**src/rtl/axis_arb_pkg.sv**
```systemverilog
// rtl/axis_arb_pkg.sv - shared types and constants for the two-source packet arbiter
package axis_arb_pkg;

  typedef enum logic [1:0] {
    IDLE  = 2'd0,
    PASS  = 2'd1,
    TERM  = 2'd2,
    DRAIN = 2'd3
  } arb_state_e;

  localparam logic SRC0 = 1'b0;
  localparam logic SRC1 = 1'b1;

  // Error beat that terminates a stalled packet: empty keep, closes the frame.
  localparam logic ERR_TDATA_BIT = 1'b0;
  localparam logic ERR_TKEEP_BIT = 1'b0;
  localparam logic ERR_TLAST     = 1'b1;

endpackage

```
**src/rtl/axis_pkt_arbiter_if.sv**
```systemverilog
// rtl/axis_pkt_arbiter_if.sv - AXI-Stream style link bundle with source and sink views
interface axis_pkt_arbiter_if #(
  parameter int DATA_W = 32
);
  logic                  tvalid;
  logic                  tready;
  logic [DATA_W-1:0]     tdata;
  logic [DATA_W/8-1:0]   tkeep;
  logic                  tlast;

  modport master (output tvalid, output tdata, output tkeep, output tlast, input tready);
  modport slave  (input tvalid, input tdata, input tkeep, input tlast, output tready);
endinterface

```
**src/rtl/axis_skid_buf.sv**
```systemverilog
// rtl/axis_skid_buf.sv - two-entry registered slice, one cycle latency, full throughput
module axis_skid_buf #(
  parameter int DATA_W = 32
) (
  input  logic                clk,
  input  logic                rst_n,
  input  logic                s_tvalid,
  output logic                s_tready,
  input  logic [DATA_W-1:0]   s_tdata,
  input  logic [DATA_W/8-1:0] s_tkeep,
  input  logic                s_tlast,
  output logic                m_tvalid,
  input  logic                m_tready,
  output logic [DATA_W-1:0]   m_tdata,
  output logic [DATA_W/8-1:0] m_tkeep,
  output logic                m_tlast
);
  logic                skid_valid;
  logic [DATA_W-1:0]   skid_tdata;
  logic [DATA_W/8-1:0] skid_tkeep;
  logic                skid_tlast;
  logic                push;

  // The skid entry only fills behind a valid head, so it alone marks "full".
  assign s_tready = !skid_valid;
  assign push     = s_tvalid && !skid_valid;

  always_ff @(posedge clk or negedge rst_n) begin
    if (!rst_n) begin
      m_tvalid   <= 1'b0;
      m_tdata    <= '0;
      m_tkeep    <= '0;
      m_tlast    <= 1'b0;
      skid_valid <= 1'b0;
      skid_tdata <= '0;
      skid_tkeep <= '0;
      skid_tlast <= 1'b0;
    end else begin
      if (!m_tvalid || m_tready) begin
        if (skid_valid) begin
          m_tvalid   <= 1'b1;
          m_tdata    <= skid_tdata;
          m_tkeep    <= skid_tkeep;
          m_tlast    <= skid_tlast;
          skid_valid <= 1'b0;
        end else begin
          m_tvalid <= push;
          if (push) begin
            m_tdata <= s_tdata;
            m_tkeep <= s_tkeep;
            m_tlast <= s_tlast;
          end
        end
      end else if (push) begin
        skid_valid <= 1'b1;
        skid_tdata <= s_tdata;
        skid_tkeep <= s_tkeep;
        skid_tlast <= s_tlast;
      end
    end
  end
endmodule

```
**src/rtl/axis_pkt_arbiter.sv**
```systemverilog
// rtl/axis_pkt_arbiter.sv - whole-packet arbiter for two streams onto one link
module axis_pkt_arbiter #(
  parameter int DATA_W = 32,
  parameter int TMO_W  = 16,
  parameter int CNT_W  = 16
) (
  input  logic                axis_clk,
  input  logic                rst_n,
  axis_pkt_arbiter_if.slave   s0,
  axis_pkt_arbiter_if.slave   s1,
  axis_pkt_arbiter_if.master  m,
  input  logic                cfg_enable,
  input  logic                cfg_fixed_prio,
  input  logic [TMO_W-1:0]    cfg_timeout,
  output logic                grant_id,
  output logic                busy,
  output logic                tmo_pulse,
  output logic [CNT_W-1:0]    pkt_cnt0,
  output logic [CNT_W-1:0]    pkt_cnt1
);
  import axis_arb_pkg::*;

  localparam int KEEP_W = DATA_W / 8;

  arb_state_e        state, state_nxt;
  logic              rr_prio;
  logic              seen_beat;
  logic [TMO_W-1:0]  wdt;
  logic [TMO_W:0]    wdt_inc;

  logic              winner, grant_start;
  logic              g_valid, g_last, g_ready, accept, tmo_fire, pkt_done;
  logic [DATA_W-1:0] g_tdata;
  logic [KEEP_W-1:0] g_tkeep;

  logic              buf_valid, buf_ready, buf_tlast;
  logic [DATA_W-1:0] buf_tdata;
  logic [KEEP_W-1:0] buf_tkeep;

  always_comb begin
    winner = SRC0;
    if (s0.tvalid && s1.tvalid) winner = cfg_fixed_prio ? SRC0 : rr_prio;
    else if (s1.tvalid)         winner = SRC1;
  end

  assign grant_start = (state == IDLE) && cfg_enable && (s0.tvalid || s1.tvalid);

  assign g_valid = (grant_id == SRC1) ? s1.tvalid : s0.tvalid;
  assign g_last  = (grant_id == SRC1) ? s1.tlast  : s0.tlast;
  assign g_tdata = (grant_id == SRC1) ? s1.tdata  : s0.tdata;
  assign g_tkeep = (grant_id == SRC1) ? s1.tkeep  : s0.tkeep;
  assign accept  = g_valid && g_ready;

  // Stall only counts once the packet has started; a tlast accept can never fire it since it needs !g_valid.
  assign wdt_inc  = {1'b0, wdt} + (TMO_W+1)'(1);
  assign tmo_fire = (state == PASS) && seen_beat && !g_valid &&
                    (cfg_timeout != '0) && (wdt_inc >= {1'b0, cfg_timeout});

  assign pkt_done = ((state == PASS) && accept && g_last) || ((state == TERM) && buf_ready);

  always_ff @(posedge axis_clk or negedge rst_n) begin
    if (!rst_n) state <= IDLE;
    else        state <= state_nxt;
  end

  always_comb begin
    state_nxt = state;
    unique case (state)
      IDLE:  if (grant_start) state_nxt = PASS;
      PASS: begin
        if (accept && g_last) state_nxt = IDLE;
        else if (tmo_fire)    state_nxt = TERM;
      end
      TERM:  if (buf_ready) state_nxt = (accept && g_last) ? IDLE : DRAIN;
      DRAIN: if (accept && g_last) state_nxt = IDLE;
      default: state_nxt = IDLE;
    endcase
  end

  always_comb begin
    g_ready   = 1'b0;
    buf_valid = 1'b0;
    buf_tdata = g_tdata;
    buf_tkeep = g_tkeep;
    buf_tlast = g_last;
    tmo_pulse = 1'b0;
    busy      = (state != IDLE);
    unique case (state)
      PASS: begin
        g_ready   = buf_ready;
        buf_valid = g_valid;
        tmo_pulse = tmo_fire;
      end
      TERM: begin
        g_ready   = buf_ready;
        buf_valid = 1'b1;
        buf_tdata = {DATA_W{ERR_TDATA_BIT}};
        buf_tkeep = {KEEP_W{ERR_TKEEP_BIT}};
        buf_tlast = ERR_TLAST;
      end
      DRAIN:   g_ready = 1'b1;
      default: g_ready = 1'b0;
    endcase
  end

  assign s0.tready = g_ready && (grant_id == SRC0);
  assign s1.tready = g_ready && (grant_id == SRC1);

  always_ff @(posedge axis_clk or negedge rst_n) begin
    if (!rst_n) begin
      grant_id  <= SRC0;
      rr_prio   <= SRC0;
      seen_beat <= 1'b0;
      wdt       <= '0;
      pkt_cnt0  <= '0;
      pkt_cnt1  <= '0;
    end else begin
      if (grant_start) begin
        grant_id  <= winner;
        rr_prio   <= ~winner;
        seen_beat <= 1'b0;
        wdt       <= '0;
      end else if (state == PASS) begin
        if (accept) begin
          seen_beat <= 1'b1;
          wdt       <= '0;
        end else if (seen_beat && !g_valid) begin
          wdt <= wdt_inc[TMO_W-1:0];
        end
      end
      if (pkt_done) begin
        if (grant_id == SRC1) pkt_cnt1 <= pkt_cnt1 + CNT_W'(1);
        else                  pkt_cnt0 <= pkt_cnt0 + CNT_W'(1);
      end
    end
  end

  axis_skid_buf #(.DATA_W(DATA_W)) u_skid (
    .clk      (axis_clk),
    .rst_n    (rst_n),
    .s_tvalid (buf_valid),
    .s_tready (buf_ready),
    .s_tdata  (buf_tdata),
    .s_tkeep  (buf_tkeep),
    .s_tlast  (buf_tlast),
    .m_tvalid (m.tvalid),
    .m_tready (m.tready),
    .m_tdata  (m.tdata),
    .m_tkeep  (m.tkeep),
    .m_tlast  (m.tlast)
  );
endmodule

```
**src/flat_wrapper.sv**
```systemverilog
// flat-port wrapper written by rule: the top's interface ports become plain ports
module axis_pkt_arbiter_flat import axis_arb_pkg::*;
#(
  parameter int DATA_W = 32,
  parameter int TMO_W  = 16,
  parameter int CNT_W  = 16
)
  (axis_clk, rst_n, cfg_enable, cfg_fixed_prio, cfg_timeout, grant_id, busy, tmo_pulse, pkt_cnt0, pkt_cnt1, s0_tvalid, s0_tdata, s0_tkeep, s0_tlast, s0_tready, s1_tvalid, s1_tdata, s1_tkeep, s1_tlast, s1_tready, m_tvalid, m_tdata, m_tkeep, m_tlast, m_tready);
  axis_pkt_arbiter_if #(.DATA_W(DATA_W)) s0_i ();
  axis_pkt_arbiter_if #(.DATA_W(DATA_W)) s1_i ();
  axis_pkt_arbiter_if #(.DATA_W(DATA_W)) m_i ();
  input  logic axis_clk;
  input  logic rst_n;
  input  logic cfg_enable;
  input  logic cfg_fixed_prio;
  input  logic [TMO_W-1:0] cfg_timeout;
  output logic grant_id;
  output logic busy;
  output logic tmo_pulse;
  output logic [CNT_W-1:0] pkt_cnt0;
  output logic [CNT_W-1:0] pkt_cnt1;
  input wire logic [$bits(s0_i.tvalid)-1:0] s0_tvalid;
  input wire logic [$bits(s0_i.tdata)-1:0] s0_tdata;
  input wire logic [$bits(s0_i.tkeep)-1:0] s0_tkeep;
  input wire logic [$bits(s0_i.tlast)-1:0] s0_tlast;
  output wire logic [$bits(s0_i.tready)-1:0] s0_tready;
  input wire logic [$bits(s1_i.tvalid)-1:0] s1_tvalid;
  input wire logic [$bits(s1_i.tdata)-1:0] s1_tdata;
  input wire logic [$bits(s1_i.tkeep)-1:0] s1_tkeep;
  input wire logic [$bits(s1_i.tlast)-1:0] s1_tlast;
  output wire logic [$bits(s1_i.tready)-1:0] s1_tready;
  output wire logic [$bits(m_i.tvalid)-1:0] m_tvalid;
  output wire logic [$bits(m_i.tdata)-1:0] m_tdata;
  output wire logic [$bits(m_i.tkeep)-1:0] m_tkeep;
  output wire logic [$bits(m_i.tlast)-1:0] m_tlast;
  input wire logic [$bits(m_i.tready)-1:0] m_tready;
  assign s0_i.tvalid = s0_tvalid;
  assign s0_i.tdata = s0_tdata;
  assign s0_i.tkeep = s0_tkeep;
  assign s0_i.tlast = s0_tlast;
  assign s0_tready = s0_i.tready;
  assign s1_i.tvalid = s1_tvalid;
  assign s1_i.tdata = s1_tdata;
  assign s1_i.tkeep = s1_tkeep;
  assign s1_i.tlast = s1_tlast;
  assign s1_tready = s1_i.tready;
  assign m_tvalid = m_i.tvalid;
  assign m_tdata = m_i.tdata;
  assign m_tkeep = m_i.tkeep;
  assign m_tlast = m_i.tlast;
  assign m_i.tready = m_tready;
  axis_pkt_arbiter #(.DATA_W(DATA_W), .TMO_W(TMO_W), .CNT_W(CNT_W)) u_core (.axis_clk(axis_clk), .rst_n(rst_n), .s0(s0_i), .s1(s1_i), .m(m_i), .cfg_enable(cfg_enable), .cfg_fixed_prio(cfg_fixed_prio), .cfg_timeout(cfg_timeout), .grant_id(grant_id), .busy(busy), .tmo_pulse(tmo_pulse), .pkt_cnt0(pkt_cnt0), .pkt_cnt1(pkt_cnt1));
endmodule
```
**config.mk**
```make
export PLATFORM = ihp-sg13g2
export DESIGN_NAME = axis_pkt_arbiter_flat
export DESIGN_NICKNAME = d
export VERILOG_FILES = /design/src/rtl/axis_arb_pkg.sv /design/src/rtl/axis_pkt_arbiter_if.sv /design/src/rtl/axis_skid_buf.sv /design/src/rtl/axis_pkt_arbiter.sv /design/src/flat_wrapper.sv
export SDC_FILE = /design/constraint.sdc
export NUM_CORES = 1
export LEC_CHECK = 0
export ABC_CLOCK_PERIOD_IN_PS = 2700
export BUFFER_PORTS_ARGS = -buffer_cell sg13g2_buf_1
export CORE_ASPECT_RATIO = 0.9
export CORE_MARGIN = 35
export CORE_UTILIZATION = 49
export DETAILED_ROUTE_END_ITERATION = 8
export HOLD_SLACK_MARGIN = 0.08
export PLACE_DENSITY = 0.74
export SLEW_MARGIN = 20
export SYNTH_ARGS = -nofsm -noshare
export SYNTH_HDL_FRONTEND = slang
export SYNTH_SLANG_ARGS = --single-unit
```
**constraint.sdc**
```tcl
create_clock -name axis_clk -period 2.7 [get_ports axis_clk]
set_input_delay 0.405 -clock axis_clk [delete_from_list [all_inputs] [get_ports axis_clk]]
set_output_delay 0.405 -clock axis_clk [all_outputs]
set_load 0.01 [all_outputs]
```
==> metrics.md, run 1 <==
| Metric | Value |
|---|---|
| Finished Layout Cells | 1052 |
| Depth of the CTS H-tree | 5 |
| Crit path DAT | 2.06 ns |
| Min cycle time layout | 2.47 ns |
| Failing checks | fanout limit |
| Ant. Diodes | 0 |
| Synthesis Warnings | 1 |
| R2r worst-path depth | 10 |
| Final Hold Fails | 0 |
| Slew margin rel. | 0.808 |
| GR peak layer | Metal2 |
| Pin count of the biggest net entering global routing | 17 |
| Worst path slowest cell | nor4_1 |
| WL final | 29.9 mm |
| Antenna violations before repair | 0 |
| IO buf count | 171 |
| Skew-Pair Late Insertion Delay | 0.38 ns |
| Resize count post-CTS | 0 |
| Slew @ Worst Pin | 0.482 ns |
| Metal2 GRT Util | 0.171 |
| Peak VDD IR | 0.00992 V |
| CP Class | reg2out |
| First-pass iteration count of the detailed router | 4 |
| Util after Layout | 0.625 |
| Final cycle utilization of the critical path | 0.914 |
| Pint | 5.92 mW |
| Min-Delay Startpoint | m_tready |
| Gr usage total | 0.0731 |
| FMAX | 405 MHz |
| First-pass GRT wire length | 45.1 mm |
| Main synth FF type | dfrbpq_1 |
| Startpoint types | flop |
| Synth Net Count | 898 |
| Mapped Area | 0.0127 sq mm |
| Critical Path End | tmo_pulse |
| Hold Crit Class | in2reg |
| Via count | 6375 |
| CTS tree | done |
| Syn-to-layout area delta | 22.7% |
| Req. time, crit path | 2.30 ns |
| FF-to-FF End | u_core.u_skid.m_tdata[8] |
| ANT nets after route | 0 |
| Count leader, synth | dfrbpq_1 |
| Clock Skews | 0.0187 ns |
| Pleak | 685 nW |
| Switching Power | 2.00 mW |
| Gate power share | 0.221 |
| Clock sink total | 129 |
| Final Net Count | 1150 |
| Tot Pwr | 7.92 mW |
| Seq cells post-synth | 129 |
| RSZ-0062 raised after global routing | false |
| Max Fanout on Critical Path | 8 |
| Die area | 0.0535 sq mm |
| Final setup TNS | 0 ns |
| Layout cell share with drive strength beyond 1 | 0.0513 |
| Core area | 0.0250 sq mm |
| DR vias/cell | 6.06 |
| Drt first-iter violations | 261 |
| Final setup vio count | 0 |
| Die X | 240 um |
| # IOs | 172 |
| Clock network fraction of design power | 0.312 |
| Final Wtd Congestion | 0.574 |
| Die extent in y | 223 um |
| Max-cap viol count | 0 |
| Reg2Reg Setup Slack | 0.76 ns |
| Crit end category | output port |
| Placed Cells | 1002 |
| Root buffer cell | buf_8 |
| Post-CTS Setup Bufs | 0 |
| DR DRC count | 0 |
| DR WL/cell | 28.4 um |
| Vias in the first global route | 6599 |
| GR Util Metal3 | 0.125 |
| Initial core utilization | 0.509 |
| Clock Tree Buf Depth | 3 |
| Critical Path, Cell by Cell | nand4_1 -> buf_1 -> nor4_1 -> nor2_1 -> a221oi_1 -> nand2_1 -> or4_1 -> nand2_1 -> buf_1 |
| Sw frac | 0.253 |
| Status | finished, violations left |
| CP startpoint | u_core.wdt[3] |
| Post-synthesis sequential area ratio | 0.497 |
| CTS buffer count | 49 |
| Max-fanout violation count | 1 |
| Yosys top cell area share | 0.497 |
| Metal4 Resource Use GR | 0.000896 |
| Fin. max-slew vios | 0 |
| Max stage delay on crit path | 0.35 ns |
| Seq pwr share | 0.466 |
| Hold Buf Count CTS | 0 |
| Clock slew at reported path FFs | 0.02 ns |
| Top cells by count, synth | 129 x dfrbpq_1, 108 x nand2_1, 103 x nor2_1 |
| RR Startpoint | u_core.grant_id |
| Cell variety after synth | 32 |
| Power density over the cells | 507 mW/mm^2 |
| Grt ovf | 0 |
| Mapped Cells | 801 |
| Top cell type by total area after synthesis | dfrbpq_1 |
| Placement Rows | 39 |
| Well Taps | 0 |
| Top cells by area, synth | dfrbpq_1 50%, a21oi_1 6.9%, nand2_1 6.2% |
| HPWL Detailed | 23.6 mm |
| Synth Area per Inst | 15.9 sq um |
[state kept, by name (all words and copies together) (netlist names), 2 cells and up]
register,flops
u_core.u_skid.skid_tdata,32
u_core.wdt,16
u_core.pkt_cnt1,16
u_core.pkt_cnt0,16
u_core.u_skid.skid_tkeep,4
u_core.u_skid.m_tkeep,4
u_core.state,2
u_core.u_skid.m_tdata,32
[logic make-up (layout without fill, tap and decap cells)]
family	count (synthesis)	in the layout	share of synthesized area
XOR/XNOR	33	33	0.0377
AND/OR/NAND/NOR	324	324	0.211
buffers and inverters	76	327	0.0473
AO/OA/AOI/OAI	198	198	0.149
flip-flops	129	129	0.497
multiplexers	41	41	0.0585
[power by group through the flow]
| stage | Sequential [mW] | Combinational [mW] | Clock, mW |
|---|---|---|---|
| CTS | 3.70 | 1.78 | 2.48 |
| global route | 3.74 | 1.97 | 2.58 |
| floorplan | 3.71 | 1.09 | 0 |
| detailed placement | 3.71 | 1.76 | 0 |
| global placement | 3.69 | 1.72 | 0 |
| finish | 3.69 | 1.75 | 2.47 |
[layer usage]
layer / up-vias / wire [um] / share of wire
Metal3: 112 / 14000 / 0.47
Metal4: 2 / 589 / 0.020
Metal5: - / 7 / 0.00023
Metal1: 3347 / - / -
Metal2: 2914 / 15200 / 0.51
[through the flow]
| step | worst slack [ns] | hold WS [ns] | area (sq um) |
|---|---|---|---|
| final | 0.231 | 0.247 | 15600 |
| after global routing | 0.0303 | 0.255 | 15600 |
| after CTS | 0.235 | 0.226 | 15600 |
| after detailed placement | 0.632 | 0.277 | 14100 |
| after global placement | 0.644 | 0.270 | 14100 |
| after floorplan | 0.852 | 0.263 | 12700 |
[cell usage in the layout, fill, tap and decap left out, types with 22 or more instances in the layout]
| cell | count |
|---|---|
| o21ai_1 | 76 |
| a21oi_1 | 97 |
| buf_8 | 33 |
| nor2_1 | 103 |
| buf_1 | 259 |
| dfrbpq_1 | 129 |
| nand3_1 | 22 |
| xnor2_1 | 23 |
| nand2_1 | 108 |
| mux2_1 | 41 |
[final cells by class]
type                       count  area, sq um
timing repair buffer         259         1880
sequential                   129         6320
multi-input combinational    596         5800
fill                        1290         9370
clock inverter                 1         5.44
clock buffer                  49         1500
inverter                      18         98.0
[how the worst min path moves through the flow]
stage / cells after the start / slack [ns] / to
2_1_floorplan: 2 / 0.26 / u_core.u_skid.skid_tlast
3_3_place_gp: 1 / 0.27 / u_core.pkt_cnt1[15]
3_5_place_dp: 1 / 0.28 / u_core.pkt_cnt0[15]
4_1_cts: 3 / 0.23 / u_core.u_skid.skid_valid
5_1_grt: 3 / 0.26 / u_core.u_skid.skid_valid
6_report: 3 / 0.25 / u_core.u_skid.skid_valid
[worst max-delay path: cells and delay by family, from the launching register on]
kind / cells / cell delay (ns)
AND/OR/NAND/NOR: 6 / 1.03
buffers and inverters: 2 / 0.30
flip-flops: 1 / 0.25
AO/OA/AOI/OAI: 1 / 0.14
Note: power is estimated with default switching activity, not from simulation.
==> run 2: changes to the inputs <==
--- a/config.mk
+++ b/config.mk
@@ -5,14 +5,14 @@
 export SDC_FILE = /design/constraint.sdc
 export NUM_CORES = 1
 export LEC_CHECK = 0
-export ABC_CLOCK_PERIOD_IN_PS = 2700
+export ABC_CLOCK_PERIOD_IN_PS = 2029
 export BUFFER_PORTS_ARGS = -buffer_cell sg13g2_buf_1
 export CORE_ASPECT_RATIO = 0.9
 export CORE_MARGIN = 35
 export CORE_UTILIZATION = 49
 export DETAILED_ROUTE_END_ITERATION = 8
 export HOLD_SLACK_MARGIN = 0.08
-export PLACE_DENSITY = 0.74
+export PLACE_DENSITY = 0.77
 export SLEW_MARGIN = 20
 export SYNTH_ARGS = -nofsm -noshare
 export SYNTH_HDL_FRONTEND = slang
==> constraint.sdc (replaced) <==
create_clock -name axis_clk -period 2.03 [get_ports axis_clk]
set_input_delay 0.3045 -clock axis_clk [delete_from_list [all_inputs] [get_ports axis_clk]]
set_output_delay 0.3045 -clock axis_clk [all_outputs]
set_load 0.01 [all_outputs]
==> run 2 against run 1 <==
The flow finishes with violations (fanout limit, setup timing). First-iteration DRC count fell by 5.7%. Die area did not move. Core utilization rose by 1.4 points. Hold slack got worse by 0.098 ns. Non-clock buffer count rose by 29. Sequential power rose by 33%. Final area rose by 2.2%. Register-to-register slack got worse by 0.49 ns. Flip-flop and latch count did not move.
==> metrics.md, run 2 (same netlist as run 1, synthesis figures left out) <==
| Metric | Value |
|---|---|
| Status | finished, violations left |
| Failing checks | fanout limit, setup timing |
| Skew-Pair Late Insertion Delay | 0.36 ns |
| Vias in the first global route | 6604 |
| Worst Hold Path EP | u_core.u_skid.skid_valid |
| Min cycle time layout | 2.09 ns |
| Die X | 240 um |
| FF-to-FF End | u_core.pkt_cnt1[12] |
| ANT nets after route | 0 |
| WL final | 29.1 mm |
| DR WL/cell | 26.9 um |
| IO buf count | 171 |
| Worst Slack Setup Final | -0.0648 ns |
| Pleak | 680 nW |
| Layout cell share with drive strength beyond 1 | 0.0768 |
| Startpoint types | flop |
| Req. time, crit path | 1.73 ns |
| Die area | 0.0535 sq mm |
| Final Net Count | 1179 |
| Placed inst area | 0.0142 sq mm |
| Critical Path, Cell by Cell | nand4_1 -> buf_1 -> nor4_2 -> buf_2 -> buf_1 -> nand3_1 -> o21ai_1 -> a221oi_1 -> a21o_1 -> nand2_2 -> buf_8 |
| Clock Tree Buf Depth | 3 |
| DR vias/cell | 5.83 |
| Syn-to-layout area delta | 25.4% |
| Final setup vio count | 1 |
| Gr usage total | 0.0709 |
| Reg2Reg Setup Slack | 0.27 ns |
| R2r worst-path depth | 7 |
| Max-cap viol count | 0 |
| Antenna violations before repair | 0 |
| Hold Crit Depth | 3 |
| Placed Cells | 1012 |
| CTS tree | done |
| Grt ovf | 0 |
| Crit path DAT | 1.79 ns |
| First-pass GRT wire length | 43.6 mm |
| Crit end category | output port |
| Core area | 0.0250 sq mm |
| CP delay by family, top | simple AND/OR/NAND/NOR gates |
| Placement Rows | 39 |
| # IOs | 172 |
| Drt first-iter violations | 246 |
| Final Hold Fails | 0 |
| Min-Delay Startpoint | m_tready |
| Via count | 6304 |
| FMAX | 477 MHz |
| Clock sink total | 129 |
| Hold Crit Class | in2reg |
| Die extent in y | 223 um |
| Commonest non-fill, non-tap cell in the layout | buf_1 |
| Initial core utilization | 0.509 |
| Max stage delay on crit path | 0.20 ns |
| Largest regs | u_core.u_skid.m_tdata (32), u_core.u_skid.skid_tdata (32) |
| Commonest cells after routing, fill and taps aside | 272 x buf_1, 119 x dfrbpq_1, 107 x nand2_1 |
| RR Startpoint | u_core.grant_id |
| CP most frequent cell | buf_1 |
| Power density over the cells | 660 mW/mm^2 |
| Final Wtd Congestion | 0.565 |
| HPWL Detailed | 23.2 mm |
| Peak VDD IR | 0.0106 V |
| RSZ-0062 raised after global routing | true |
| DR DRC count | 0 |
| Max-fanout violation count | 1 |
| Finished Layout Cells | 1081 |
| Fin. max-slew vios | 0 |
| Clock Skews | 0.00457 ns |
| Pin count of the biggest net entering global routing | 17 |
| Slew @ Worst Pin | 0.451 ns |
| Ant. Diodes | 0 |
| CTS buffer count | 49 |
| Worst path slowest cell | dfrbpq_2 |
| Hold slack | 0.149 ns |
| Clock slew at reported path FFs | 0.02 ns |
| Final cycle utilization of the critical path | 1.03 |
| Slew margin rel. | 0.820 |
| CP Buf/Inv Count | 4 |
| Depth of the CTS H-tree | 5 |
| Max Fanout on Critical Path | 5 |
| Post-route cell area | 0.0160 sq mm |
| CP Class | reg2out |
| Pre-CTS setup slack | 0.178 ns |
| Root buffer cell | buf_8 |
| First-pass iteration count of the detailed router | 4 |
| Util after Layout | 0.639 |
| Well Taps | 0 |
-- run 2: cell types whose count changed in the layout (fill, tap and decap cells not counted), moves of 5 or more --
cell	previous run	this run
buf_1	259	272
buf_8	33	38
dfrbpq_2	0	10
dfrbpq_1	129	119
buf_2	0	10
-- run 2: timing repair --
item / in CTS / in global routing
gates resized for setup: 20 / 0
pin swaps: 16 / 0
endpoints found under the setup margin: 1 / 1
hold buffers: 0 / 0
cloned: 0 / 0
setup buffers: 19 / 0
-- run 2: routing by layer --
layer,GRT usage,routed length [um],up-vias
Metal1,-,-,3410
Metal2,0.161,14600,2805
Metal3,0.126,14000,89
Metal4,0,449,0
Metal5,0,0,-
-- run 2: cell type report --
type                    count  area, sq um
clock inverters             1         5.44
fillers                  1222         9030
repair buffers            288         2200
inverters                  18         98.0
clock buffers              49         1500
multi-input cells         596         5810
flip-flops and latches    129         6340
-- run 2: worst max-delay path by stage --
stage | start | to | cells after the start
final | u_core.wdt[1] | tmo_pulse | 11
after detailed placement | u_core.wdt[3] | tmo_pulse | 9
after floorplan | u_core.wdt[7] | tmo_pulse | 8
after global placement | u_core.wdt[3] | tmo_pulse | 8
after global routing | u_core.wdt[11] | tmo_pulse | 10
after CTS | u_core.wdt[5] | tmo_pulse | 9
-- run 2: where the power goes --
group | internal [mW] | switching, mW
logic | 0.979 | 1.38
registers | 4.60 | 0.307
clock network | 2.33 | 0.923
total | 7.91 | 2.61
-- run 2: stage by stage --
stage	power, mW	setup TNS (ns)
2_1_floorplan	6.39	0
3_3_place_gp	7.23	0
3_5_place_dp	7.30	0
4_1_cts	10.6	-0.0137
5_1_grt	11.0	-0.196
6_report	10.5	-0.0648
-- run 2: worst register-to-register path: cells and delay by family, from the launching register on --
kind,cells,stage delay (ns)
AOI/OAI and AO/OA,1,0.19
DFF,1,0.22
xor gates and xnor gates,1,0.11
and+or+nand+nor,4,0.87
muxes,1,0.24
==> run 3: changes to the inputs <==
--- a/config.mk
+++ b/config.mk
@@ -5,13 +5,11 @@
 export SDC_FILE = /design/constraint.sdc
 export NUM_CORES = 1
 export LEC_CHECK = 0
-export ABC_CLOCK_PERIOD_IN_PS = 2029
 export BUFFER_PORTS_ARGS = -buffer_cell sg13g2_buf_1
-export CORE_ASPECT_RATIO = 0.9
 export CORE_MARGIN = 35
 export CORE_UTILIZATION = 49
 export DETAILED_ROUTE_END_ITERATION = 8
-export HOLD_SLACK_MARGIN = 0.08
+export HOLD_SLACK_MARGIN = 0.12
 export PLACE_DENSITY = 0.77
 export SLEW_MARGIN = 20
 export SYNTH_ARGS = -nofsm -noshare
==> run 3 against run 2 <==
The run still ends with fanout limit, setup timing unresolved. Sequential share of layout area up 0.17 points. Flip-flop and latch count stayed put. Hold slack worse by 0.00064 ns. First-iteration DRC count rose by 17%. Critical path depth decreased by 2. Final area is 0.43% lower. Wire length is 0.84% higher.
==> metrics.md, run 3 (same netlist as run 1, synthesis figures left out) <==
| Metric | Value |
|---|---|
| Status | finished, violations left |
| Failing checks | fanout limit, setup timing |
| First-pass iteration count of the detailed router | 5 |
| Gr usage total | 0.0714 |
| Skew-Pair Late Insertion Delay | 0.37 ns |
| CTS buffer count | 49 |
| Via count | 6406 |
| Antenna violations before repair | 0 |
| Die area | 0.0534 sq mm |
| CP Class | reg2out |
| DR WL/cell | 27.2 um |
| Peak VDD IR | 0.00636 V |
| # IOs | 172 |
| Pleak | 671 nW |
| ANT nets after route | 0 |
| Well Taps | 0 |
| Final Net Count | 1174 |
| Min cycle time layout | 2.10 ns |
| FMAX | 476 MHz |
| Hold Buf Count CTS | 0 |
| CTS tree | done |
| Crit end category | output port |
| Startpoint types | flop |
| Util after Layout | 0.637 |
| Core area | 0.0249 sq mm |
| Placement Rows | 41 |
| Drt first-iter violations | 288 |
| Commonest cells after routing, fill and taps aside | 267 x buf_1, 119 x dfrbpq_1, 108 x nand2_1 |
| Clock sink total | 129 |
| Final Hold Fails | 0 |
| Fin. max-slew vios | 0 |
| Final Wtd Congestion | 0.572 |
| Die X | 231 um |
| Depth of the CTS H-tree | 5 |
| RSZ-0062 raised after global routing | true |
| Slew margin rel. | 0.844 |
| Grt ovf | 0 |
| Max Fanout on Critical Path | 7 |
| Max-cap viol count | 0 |
| HPWL Detailed | 23.1 mm |
| Die extent in y | 231 um |
| Commonest non-fill, non-tap cell in the layout | buf_1 |
| Pin count of the biggest net entering global routing | 17 |
| Final cycle utilization of the critical path | 1.04 |
| Crit path DAT | 1.80 ns |
| Worst Slack Setup Final | -0.0725 ns |
| First-pass GRT wire length | 44.5 mm |
| Power density over the cells | 662 mW/mm^2 |
| WL final | 29.3 mm |
| Finished Layout Cells | 1076 |
| Layout cell share with drive strength beyond 1 | 0.0771 |
| Clock slew at reported path FFs | 0.02 ns |
| Vias in the first global route | 6509 |
| Reg2Reg Setup Slack | 0.28 ns |
| Syn-to-layout area delta | 24.8% |
| Clock Tree Buf Depth | 3 |
| Max-fanout violation count | 1 |
| Root buffer cell | buf_8 |
| Hold Crit Class | in2reg |
| IO buf count | 171 |
| Placed Cells | 1006 |
| Tot Pwr | 10.5 mW |
| Largest regs | u_core.u_skid.m_tdata (32), u_core.u_skid.skid_tdata (32) |
| Req. time, crit path | 1.73 ns |
| DR vias/cell | 5.95 |
| Final setup vio count | 1 |
| Ant. Diodes | 0 |
| Slew @ Worst Pin | 0.392 ns |
| Initial core utilization | 0.511 |
| Clock Skews | 0.0153 ns |
| DR DRC count | 0 |
## run 3: cell count changes in the layout (fill, tap and decap cells not counted), sizes merged
cell / change
buf: -5
## run 3: report_power, final
group          switching [mW]  internal [mW]
clock                   0.912           2.33
sequential              0.311           4.60
combinational            1.38          0.979
total                    2.60           7.91
## run 3: worst paths after layout
kind	from	to	cells past startpoint
max in group asynchronous	rst_n	u_core.pkt_cnt1[4]	4
max reg2reg	u_core.grant_id	u_core.pkt_cnt1[12]	7
max	u_core.wdt[3]	tmo_pulse	9
min reg2reg	u_core.u_skid.skid_tdata[5]	u_core.u_skid.skid_tdata[5]	2
min in group asynchronous	rst_n	u_core.pkt_cnt0[5]	1
min	m_tready	u_core.u_skid.skid_valid	3
## run 3: what timing repair did
action,CTS,global route
setup endpoints to repair,1,1
gates resized for setup,21,0
gates cloned,0,0
setup buffers,20,0
pin swaps,10,4
## run 3: metrics by stage
step | worst slack [ns] | setup TNS (ns) | hold WS (ns) | instance area (sq um)
after floorplan | 0.282 | 0 | 0.263 | 12700
after global placement | 0.218 | 0 | 0.269 | 14200
after detailed placement | 0.157 | 0 | 0.277 | 14200
after CTS | 0.000424 | 0 | 0.132 | 15900
after global routing | -0.166 | -0.166 | 0.142 | 15900
final | -0.0725 | -0.0725 | 0.148 | 15900
## run 3: final cells by class
type	instances	area, sq um
Multi-Input combinational cell	596	5820
Clock inverter	1	5.44
Inverter	18	98.0
Fill cell	1263	9040
Sequential cell	129	6340
Timing Repair Buffer	283	2120
Clock buffer	49	1500
## run 3: routing by layer
layer | up-vias | wire (um) | track usage
Metal1 | 3402 | - | -
Metal2 | 2885 | 14600 | 0.165
Metal3 | 117 | 14100 | 0.125
Metal4 | 2 | 612 | 0
Metal5 | - | 28 | 0
## run 3: worst max-delay path, stage by stage, from the launching register on
cell	delay (ns)
dfrbpq_2	0.22
nand4_1	0.20
nor4_2	0.21
buf_2	0.15
and2_1	0.13
nor2_1	0.05
a221oi_1	0.17
a21o_1	0.15
nand2_1	0.06
buf_2	0.10
